`config.mk`:
```
export PLATFORM = ihp-sg13g2
export DESIGN_NAME = buffer_stream_reader_flat
export DESIGN_NICKNAME = d
export VERILOG_FILES = /design/src/rtl/buffer_stream_reader_if.sv /design/src/rtl/buffer_stream_reader.sv /design/src/flat_wrapper.sv
export SDC_FILE = /design/constraint.sdc
export NUM_CORES = 1
export LEC_CHECK = 0
export BUFFER_PORTS_ARGS = -buffer_cell sg13g2_buf_4
export CORE_MARGIN = 24
export CORE_UTILIZATION = 55
export DETAILED_ROUTE_END_ITERATION = 16
export PLACE_DENSITY_LB_ADDON = 0.15
export SYNTH_ARGS = -nofsm -noshare
export SYNTH_HDL_FRONTEND = slang
export SYNTH_SLANG_ARGS = --single-unit
```
`constraint.sdc`:
```
create_clock -name clk -period 1.2 [get_ports clk]
set_input_delay 0.06 -clock clk [delete_from_list [all_inputs] [get_ports clk]]
set_output_delay 0.06 -clock clk [all_outputs]
set_load 0.01 [all_outputs]
```
`src/rtl/buffer_stream_reader_if.sv`:
```
// Valid/ready stream bundle carrying staged buffer entries to the next pipeline stage.
// The master drives valid/data and the slave returns ready.
interface buffer_stream_reader_if #(
    parameter type T = logic [31:0]
);
    logic out_valid;
    T     out_data;
    logic out_ready;

    modport master (
        output out_valid,
        output out_data,
        input  out_ready
    );

    modport slave (
        input  out_valid,
        input  out_data,
        output out_ready
    );
endinterface

```
`src/rtl/buffer_stream_reader.sv`:
```
// Drains a show-ahead circular_buffer read port into a registered valid/ready stream
// through a 2-entry (main + skid) stage. Optional stall counter: READER_PERF_CNT_EN.
module buffer_stream_reader #(
    parameter type T    = logic [31:0],
    parameter int  SKID = 1
) (
    input  logic                   clk,
    input  logic                   reset,
    output logic                   buf_read_en,
    input  T                       buf_read_data,
    input  logic                   buf_empty,
    input  logic                   flush,
    buffer_stream_reader_if.master stream,
    output logic [1:0]             occupancy
`ifdef READER_PERF_CNT_EN
    ,
    output logic [31:0]            stall_cycles
`endif
);

    localparam logic [1:0] CAP = (SKID != 0) ? 2'd2 : 2'd1;

    logic [1:0] cnt;
    logic [1:0] cnt_next;
    logic [1:0] push_slot;
    logic       out_valid_q;
    T           entry0;
    T           entry1;
    T           entry0_next;
    T           entry1_next;
    logic       push;
    logic       pop;

    // The pop request looks only at local state and the buffer flag, so out_ready
    // never reaches buf_read_en combinationally; the skid slot absorbs the extra word.
    assign buf_read_en = !buf_empty && !flush && !reset && (cnt < CAP);
    assign push        = buf_read_en;
    assign pop         = out_valid_q && stream.out_ready;
    assign push_slot   = cnt - {1'b0, pop};

    always_comb begin
        cnt_next    = cnt + {1'b0, push} - {1'b0, pop};
        entry0_next = entry0;
        entry1_next = entry1;
        if (pop) begin
            entry0_next = entry1;
        end
        if (push) begin
            if (push_slot == 2'd0) begin
                entry0_next = buf_read_data;
            end else begin
                entry1_next = buf_read_data;
            end
        end
    end

    // Flush drops the staged entries but leaves the data registers alone; only
    // reset zeroes them.
    always_ff @(posedge clk) begin
        if (reset) begin
            cnt         <= 2'd0;
            out_valid_q <= 1'b0;
            entry0      <= '0;
            entry1      <= '0;
        end else if (flush) begin
            cnt         <= 2'd0;
            out_valid_q <= 1'b0;
        end else begin
            cnt         <= cnt_next;
            out_valid_q <= (cnt_next != 2'd0);
            entry0      <= entry0_next;
            entry1      <= entry1_next;
        end
    end

    assign stream.out_valid = out_valid_q;
    assign stream.out_data  = entry0;
    assign occupancy        = cnt;

`ifdef READER_PERF_CNT_EN
    always_ff @(posedge clk) begin
        if (reset) begin
            stall_cycles <= 32'd0;
        end else if (out_valid_q && !stream.out_ready && (stall_cycles != 32'hFFFF_FFFF)) begin
            stall_cycles <= stall_cycles + 32'd1;
        end
    end
`endif

    cnt_within_cap: assert property (@(posedge clk) disable iff (reset) cnt <= CAP);
    no_pop_when_empty: assert property (@(posedge clk) disable iff (reset) !(buf_read_en && buf_empty));

endmodule

```
`src/flat_wrapper.sv`:
```
// flat-port wrapper written by rule: the top's interface ports become plain ports
module buffer_stream_reader_flat 
#(
    parameter type T    = logic [31:0],
    parameter int  SKID = 1
)
  (clk, reset, buf_read_en, buf_read_data, buf_empty, flush, occupancy, stream_out_valid, stream_out_data, stream_out_ready);
  buffer_stream_reader_if #(.T(T)) stream_i ();
  input  logic clk;
  input  logic reset;
  output logic buf_read_en;
  input  T buf_read_data;
  input  logic buf_empty;
  input  logic flush;
  output logic [1:0] occupancy;
  output wire logic [$bits(stream_i.out_valid)-1:0] stream_out_valid;
  output wire logic [$bits(stream_i.out_data)-1:0] stream_out_data;
  input wire logic [$bits(stream_i.out_ready)-1:0] stream_out_ready;
  assign stream_out_valid = stream_i.out_valid;
  assign stream_out_data = stream_i.out_data;
  assign stream_i.out_ready = stream_out_ready;
  buffer_stream_reader #(.T(T), .SKID(SKID)) u_core (.clk(clk), .reset(reset), .buf_read_en(buf_read_en), .buf_read_data(buf_read_data), .buf_empty(buf_empty), .flush(flush), .stream(stream_i), .occupancy(occupancy));
endmodule
```
==> results of run 1 <==
## critical path, stage by stage (launching register included)
cell and delay [ns]:
dfrbpq_1 0.20, nand2_2 0.09, xnor2_1 0.18, and2_2 0.18, buf_8 0.09, buf_2 0.12, mux2_1 0.18
## cells in the mapped netlist (2+ instances only)
cell type and count:
mux2_1 32, a221oi_1 32, buf_2 3, buf_1 11, dfrbpq_1 67, o21ai_1 2
buf_8 7, nor2_1 35, nand2b_1 32, nor2b_1 33, inv_1 35, a21oi_1 3
## metrics by stage
stage	instances	hold WS, ns
2_1_floorplan	372	0.161
3_3_place_gp	457	0.240
3_5_place_dp	457	0.243
4_1_cts	519	0.0111
5_1_grt	522	0.0152
6_report	522	0.0216
## power by group through the flow
stage,clock network [uW],logic (uW),registers [uW]
2_1_floorplan,0,179,3260
3_3_place_gp,0,444,3250
3_5_place_dp,0,453,3250
4_1_cts,1710,521,3220
5_1_grt,1820,582,3230
6_report,1690,534,3220
## kinds of logic (layout without fill, tap and decap cells)
group / count (synthesis) / after routing / share of synthesized area
DFF: 67 / 67 / 0.561
other: 1 / 67 / 0.00124
xor gates and xnor gates: 1 / 1 / 0.00248
buffers and inverters: 57 / 207 / 0.0815
muxes: 32 / 32 / 0.0992
AOI/OAI and AO/OA: 39 / 39 / 0.0918
and+or+nand+nor: 109 / 109 / 0.163
## state kept, by name (all words and copies together) (netlist names)
register,flops
u_core.entry1,32
u_core.occupancy,2
u_core.stream.out_data,32
u_core.stream.out_valid,1
## per-layer routing
metal	vias to the layer above	routed length (um)	global-route usage
Metal1	1443	-	-
Metal5	-	0	0
Metal2	1239	7250	0.218
Metal4	0	333	0.000615
Metal3	61	5000	0.110
## path summary, 6_finish.rpt
kind	to	slack, ns	depth (start not counted)
min	u_core.occupancy[0]	0.02	4
min reg2reg	u_core.stream.out_data[9]	0.30	2
max	u_core.entry1[30]	0.06	6
max reg2reg	u_core.entry1[30]	0.06	6
## what timing repair did
| item | 4_1_cts | 5_1_grt |
|---|---|---|
| resized for setup | 0 | 6 |
| setup buffers | 0 | 3 |
| setup endpoints to repair | 0 | 46 |
| endpoints found under the hold margin | 64 | 0 |
| hold buffers | 32 | 0 |
## cell type report
class / instances / area, um^2
repair buffers: 142 / 1980
fillers: 355 / 1600
clock buffers: 17 / 392
flip-flops and latches: 67 / 3280
clock inverters: 13 / 70.8
multi-input cells: 181 / 2090
tie cells: 67 / 486
inverters: 35 / 191
==> flow_summary.toml, run 1 <==
[worst_setup_path]
endpoint_kind = "flop"
critPathLaunchType = "flop"
reg2reg_from = "u_core.stream.out_valid"
cp-startpoint = "u_core.stream.out_valid"
cp_data_required_time_ns = 1.41
path_class = "reg -> reg"
cp.arrival_ns = 1.36
path_max_fanout = 5

[global_route]
grt.total_usage = 0.0788
grt_pass1_vias = 2924
grt_pass1_wl_um = 19500
grt_overflow = 0
grt_max_degree = 17
antenna_found_initial = 0

[floorplanning]
dieArea_um2 = 22800
core_region_area_um2 = 10100
die_w_um = 151
io_pins = 73
row_count = 26
num_tap_cells = 0
die_h_um = 151
start_util = 0.580

[detailed_routing]
routed_wl_um = 12600
ant_nets = 0
num_vias = 2743
firstDrtPassIters = 4
via_per_inst = 5.25
drt_iter0_markers = 210
drc = 0
detail_route.wl_per_cell_um = 24.1

[sta]
final-hold-violation-count = 0
drv_fanout = 1
tightestPinTransition_ns = 0.189
fmax_mhz = 874
setup_viol = 0
final.setup.tns_ns = 0
setup_ws_ns = 0.0553
slew_headroom = 0.924
finalCritPeriodShare = 0.954
slew_violations = 0
period_needed_ns = 1.14
skew_ns = 0.00472

[power]
p_seq_frac = 0.592
finalPower_uw = 5450
p_int_uw = 4530
p_leak_uw = 0.176
p_sw_uw = 922
p_clk_frac = 0.310
p_per_area_nw_per_um2 = 641
p_sw_frac = 0.169
irDropWorstVdd_uv = 4770
pwr-share-comb = 0.098

[synthesis]
yosys.area.top_type = "dfrbpq_1"
ys.flop_type = "dfrbpq_1"
seq_area_frac_synth = 0.561
synth.ff_latch_count = 67
yosys_warnings = 1
syn_area_per_cell_um2 = 19.1
synth_area_leaders = "dfrbpq_1 56%, mux2_1 9.9%, a221oi_1 7.9%"
netlist_area_um2 = 5850
syn_inst = 306
yosys.area.top_type_share = 0.561
synth_cell_type_count = 26

[place]
pre_cts_ws_ns = 0.0515
place_congestion = 0.492
dp_hpwl_um = 8920
port_buffers = 72
place_area_um2 = 7450

[run]
drv_cap = 0

[cells_and_area]
layout_commonest_cell = "buf_4"
n_antenna_cell = 0
post-route-util = 0.842
drive_gt1_frac = 0.216
fin_nets = 548
design_area_um2 = 8500
most-common-layout-cells = "77 x buf_4, 67 x dfrbpq_1, 67 x tiehi"
area_delta_synth_final_pct = 45.2

[outcome]
violations = "max-fanout violations"
status = "finished, violations left"

[hold_path]
hold_start = "buf_empty"
hp-class = "in -> reg"

[clock_tree]
cts_tree = "done"
root_buffer = "buf_4"
clk_path_buf_depth = 2
clock-sinks = 67
htree_levels = 4
numCtsBuffers = 17
clk_pin_slew_ns = 0.03
clock_latency_ns = 0.33
(Power assumes the default switching activity.)
==> run 2: changes to the inputs <==
--- a/config.mk
+++ b/config.mk
@@ -5,10 +5,10 @@
 export SDC_FILE = /design/constraint.sdc
 export NUM_CORES = 1
 export LEC_CHECK = 0
-export BUFFER_PORTS_ARGS = -buffer_cell sg13g2_buf_4
-export CORE_MARGIN = 24
-export CORE_UTILIZATION = 55
+export CORE_MARGIN = 22
+export CORE_UTILIZATION = 61
 export DETAILED_ROUTE_END_ITERATION = 16
+export DONT_BUFFER_PORTS = 1
 export PLACE_DENSITY_LB_ADDON = 0.15
 export SYNTH_ARGS = -nofsm -noshare
 export SYNTH_HDL_FRONTEND = slang
==> flow_summary.toml, run 2 (synthesis gave the netlist of run 1 again) <==
[cells_and_area]
fill_cells = 280
drive_gt1_frac = 0.0748
n_antenna_cell = 0
most-common-layout-cells = "70 x dlygate4sd3_1, 67 x dfrbpq_1, 67 x tiehi"
area_delta_synth_final_pct = 36.5
fin_nets = 507
layout_commonest_cell = "dlygate4sd3_1"

[clock_tree]
clk_path_buf_depth = 2
htree_levels = 4
clock-sinks = 67
root_buffer = "buf_4"
cts_tree = "done"
clk_pin_slew_ns = 0.03
clock_latency_ns = 0.33
numCtsBuffers = 17

[floorplanning]
row_count = 25
start_util = 0.636
io_pins = 73
die_h_um = 142
core_region_area_um2 = 9210
die_w_um = 142
num_tap_cells = 0
dieArea_um2 = 20200

[power]
p_sw_uw = 877
irDropWorstVdd_uv = 4980
p_clk_frac = 0.320
p_sw_frac = 0.166
p_seq_frac = 0.618
pwr-share-comb = 0.061
p_leak_uw = 0.148
p_int_uw = 4390
p_per_area_nw_per_um2 = 659

[sta]
slew_violations = 0
tightestPinTransition_ns = 0.223
whs_ns = 0.0139
period_needed_ns = 1.16
final-hold-violation-count = 0
skew_ns = 0.00177
final.setup.tns_ns = 0
slew_headroom = 0.911
setup_viol = 0
rsz0062_at_grt = "yes"
finalCritPeriodShare = 0.968
fmax_mhz = 861
drv_fanout = 1

[worst_setup_path]
critPathLaunchType = "primary input"
path_class = "in -> reg"
cp.arrival_ns = 1.33
endpoint_kind = "flop"
cp_data_required_time_ns = 1.37
path_max_fanout = 8

[detailed_routing]
firstDrtPassIters = 4
detail_route.wl_per_cell_um = 25.9
dr_wl_metal4_um = 443
drc = 0
drt_iter0_markers = 141
via_per_inst = 5.44
ant_nets = 0
num_vias = 2616
wl_metal2_um = 7090
routed_wl_um = 12500
wl_metal3_um = 4950

[outcome]
status = "finished, violations left"
violations = "max-fanout violations"

[run]
drv_cap = 0

[place]
place_congestion = 0.505
port_buffers = 0
dp_hpwl_um = 7840

[global_route]
grt.total_usage = 0.0865
antenna_found_initial = 0
grt_pass1_vias = 2738
grt_max_degree = 36
grt_overflow = 0
grt_pass1_wl_um = 18800

[hold_path]
hp-class = "in -> reg"
==> run 2: cell type report <==
type	count	area, um^2	area share
Multi-Input combinational cell	181	2090	0.261
Sequential cell	67	3280	0.411
Clock inverter	13	70.8	0.00885
Tie cell	67	486	0.0608
Timing Repair Buffer	101	1480	0.185
Clock buffer	17	392	0.0490
Inverter	35	191	0.0238
==> run 2: what timing repair did <==
item                                    in CTS  in global routing
setup buffers                                0                  2
gates resized for setup                      0                  8
hold endpoints to repair                    67                  0
hold buffers                                70                  0
endpoints found under the setup margin       0                 50
==> run 2: worst max-delay path: stages <==
cell	delay, ns
dlygate4sd3_1	0.36
or2_1	0.17
nor3_2	0.13
a21oi_2	0.19
buf_8	0.13
buf_4	0.10
a221oi_1	0.19
==> run 2: power by group through the flow <==
stage	logic [uW]	clock network (uW)	registers [uW]
final	324	1690	3260
after floorplan	179	0	3260
after CTS	306	1700	3260
after detailed placement	193	0	3290
after global routing	352	1790	3270
after global placement	186	0	3290
==> run 2: final timing paths <==
path | startpoint | end | slack, ns | depth (start not counted)
setup / recovery | flush | u_core.stream.out_data[10] | 0.04 | 7
hold / removal | buf_empty | u_core.occupancy[0] | 0.01 | 4
setup reg to reg | u_core.occupancy[1] | u_core.stream.out_data[10] | 0.05 | 5
hold reg to reg | u_core.entry1[7] | u_core.stream.out_data[7] | 0.30 | 2
==> run 2: metal layers <==
| layer | part of all wire | GRT usage | vias up |
|---|---|---|---|
| Metal5 | 0 | 0 | - |
| Metal2 | 0.57 | 0.237 | 1196 |
| Metal3 | 0.40 | 0.121 | 64 |
| Metal4 | 0.035 | 0.00306 | 0 |
| Metal1 | - | - | 1356 |
==> run 2: metrics by stage <==
step / utilization / cell area (um^2) / setup WS, ns / total power [uW] / cells
2_1_floorplan: - / 6330 / 0.121 / 3440 / 372
6_report: 0.868 / 7990 / 0.0385 / 5270 / 481
4_1_cts: 0.860 / 7920 / 0.00642 / 5260 / 474
3_5_place_dp: 0.686 / 6310 / 0.0211 / 3480 / 374
3_3_place_gp: 0.686 / 6310 / 0.0470 / 3470 / 374
5_1_grt: 0.868 / 7990 / -0.0177 / 5410 / 481
==> run 3: changes to the inputs <==
==> constraint.sdc (replaced) <==
create_clock -name clk -period 1.1 [get_ports clk]
set_input_delay 0.055 -clock clk [delete_from_list [all_inputs] [get_ports clk]]
set_output_delay 0.055 -clock clk [all_outputs]
set_load 0.01 [all_outputs]
==> flow_summary.toml, run 3 (synthesis gave the netlist of run 1 again) <==
[hold_path]
min_path_cells = 3
hp-class = "in -> reg"

[worst_setup_path]
crit_path_end = "u_core.stream.out_data[7]"
max_stage_delay_ns = 0.19
cp.arrival_ns = 1.27
cp_top_family = "buffers and inverters"
endpoint_kind = "flop"
cp_data_required_time_ns = 1.30
reg2reg_from = "u_core.stream.out_valid"
rrSetupSlack_ns = 0.03
crit_buf_inv = 2
critPathLaunchType = "flop"
crit_cells = 6
cp_slowest_cell = "dfrbpq_2"
path_class = "reg -> reg"
path_cells = "nand2_2, xnor2_1, nor4_2, buf_4, buf_8, a221oi_1"
cp-startpoint = "u_core.stream.out_valid"
timing.rr.end = "u_core.stream.out_data[7]"
path_max_fanout = 8
ff2ff_path_depth = 6

[detailed_routing]
wl_metal3_um = 5040
routed_wl_um = 12400
drc = 0
ant_nets = 0
dr_wl_metal4_um = 432
drt_iter0_markers = 210
firstDrtPassIters = 4
num_vias = 2579
detail_route.wl_per_cell_um = 25.8
via_per_inst = 5.37
wl_metal2_um = 6870

[global_route]
grt.total_usage = 0.0858
grt_pass1_vias = 2657
grt_max_degree = 47
grt_overflow = 0
antenna_found_initial = 0
grt_pass1_wl_um = 18500

[outcome]
violations = "max-fanout violations"
status = "finished, violations left"

[cells_and_area]
area_delta_synth_final_pct = 35.2
fill_cells = 285
design_area_um2 = 7920
n_antenna_cell = 0
layout_commonest_cell = "tiehi"
most-common-layout-cells = "67 x tiehi, 66 x dfrbpq_1, 53 x dlygate4sd3_1"
drive_gt1_frac = 0.0896
fin_nets = 506

[power]
p_clk_frac = 0.319
p_seq_frac = 0.617
p_sw_frac = 0.167
pwr-share-comb = 0.064
p_sw_uw = 963
p_leak_uw = 0.153
irDropWorstVdd_uv = 5220
p_per_area_nw_per_um2 = 728
finalPower_uw = 5760
p_int_uw = 4800

[sta]
skew_ns = 0.00306
whs_ns = 0.0172
rsz0062_at_grt = "yes"
drv_fanout = 1
setup_viol = 0
period_needed_ns = 1.07
fmax_mhz = 930
final.setup.tns_ns = 0
final-hold-violation-count = 0
finalCritPeriodShare = 0.977
slew_violations = 0
tightestPinTransition_ns = 0.193
slew_headroom = 0.923

[place]
place_area_um2 = 6390
port_buffers = 0
place_congestion = 0.508
dp_hpwl_um = 8330

[clock_tree]
clk_pin_slew_ns = 0.03
clock-sinks = 67
numCtsBuffers = 17
clk_path_buf_depth = 2
htree_levels = 4
cts_tree = "done"
clock_latency_ns = 0.33
root_buffer = "buf_4"

[floorplanning]
io_pins = 73
dieArea_um2 = 20200
start_util = 0.636
row_count = 25
core_region_area_um2 = 9210
die_w_um = 142
die_h_um = 142
num_tap_cells = 0

[run]
drv_cap = 0
[run 3: cell count changes in the layout (fill, tap and decap cells not counted)]
cell	previous run	this run
dlygate4sd3_1	70	53
buf_16	0	1
dfrbpq_2	0	1
dfrbpq_1	67	66
dlygate4sd2_1	0	1
buf_1	17	27
and2_2	0	1
and2_1	1	0
buf_8	21	23
buf_2	6	8
[run 3: power by group through the flow]
stage	logic (uW)	registers [uW]	clock network (uW)
final	368	3550	1840
after global placement	209	3590	0
after global routing	401	3570	1970
after floorplan	195	3560	0
after detailed placement	218	3590	0
after CTS	344	3560	1850
[run 3: worst min path at each step]
stage / from / end
3_5_place_dp: buf_read_data[8] / u_core.stream.out_data[8]
2_1_floorplan: buf_empty / buf_read_en
5_1_grt: flush / u_core.stream.out_valid
6_report: reset / u_core.stream.out_valid
3_3_place_gp: buf_read_data[9] / u_core.stream.out_data[9]
4_1_cts: flush / u_core.stream.out_valid
[run 3: area by class of cell]
class | count | area (um^2) | share of cell area
tie | 67 | 486 | 0.0614
timing repair buffer | 100 | 1400 | 0.177
clock inverter | 13 | 70.8 | 0.00894
multi-input combinational | 181 | 2090 | 0.264
sequential | 67 | 3280 | 0.415
clock buffer | 17 | 392 | 0.0495
inverter | 35 | 191 | 0.0241
[run 3: routing by layer]
metal | global-route usage | up-vias | share of wire
Metal1 | - | 1351 | -
Metal2 | 0.234 | 1163 | 0.55
Metal3 | 0.123 | 63 | 0.41
Metal4 | 0 | 2 | 0.035
Metal5 | 0 | - | 0.0037
[run 3: per-stage QoR]
stage	std cells	worst slack, ns	util
CTS	464	0.00160	0.842
detailed placement	378	-0.00683	0.694
finish	480	0.0250	0.860
floorplan	372	0.0213	-
global placement	378	0.0339	0.694
global route	480	-0.0127	0.860
[run 3: repair_timing]
item / in CTS / in global routing
setup buffers: 2 / 9
endpoints found under the hold margin: 67 / 0
resized for setup: 2 / 13
endpoints found under the setup margin: 6 / 50
pin swaps: 1 / 9
hold buffers: 54 / 0
[run 3: worst register-to-register path: stages (launching register included)]
cell,delay (ns)
dfrbpq_2,0.19
nand2_2,0.06
xnor2_1,0.16
nor4_2,0.18
buf_4,0.16
buf_8,0.09
a221oi_1,0.09
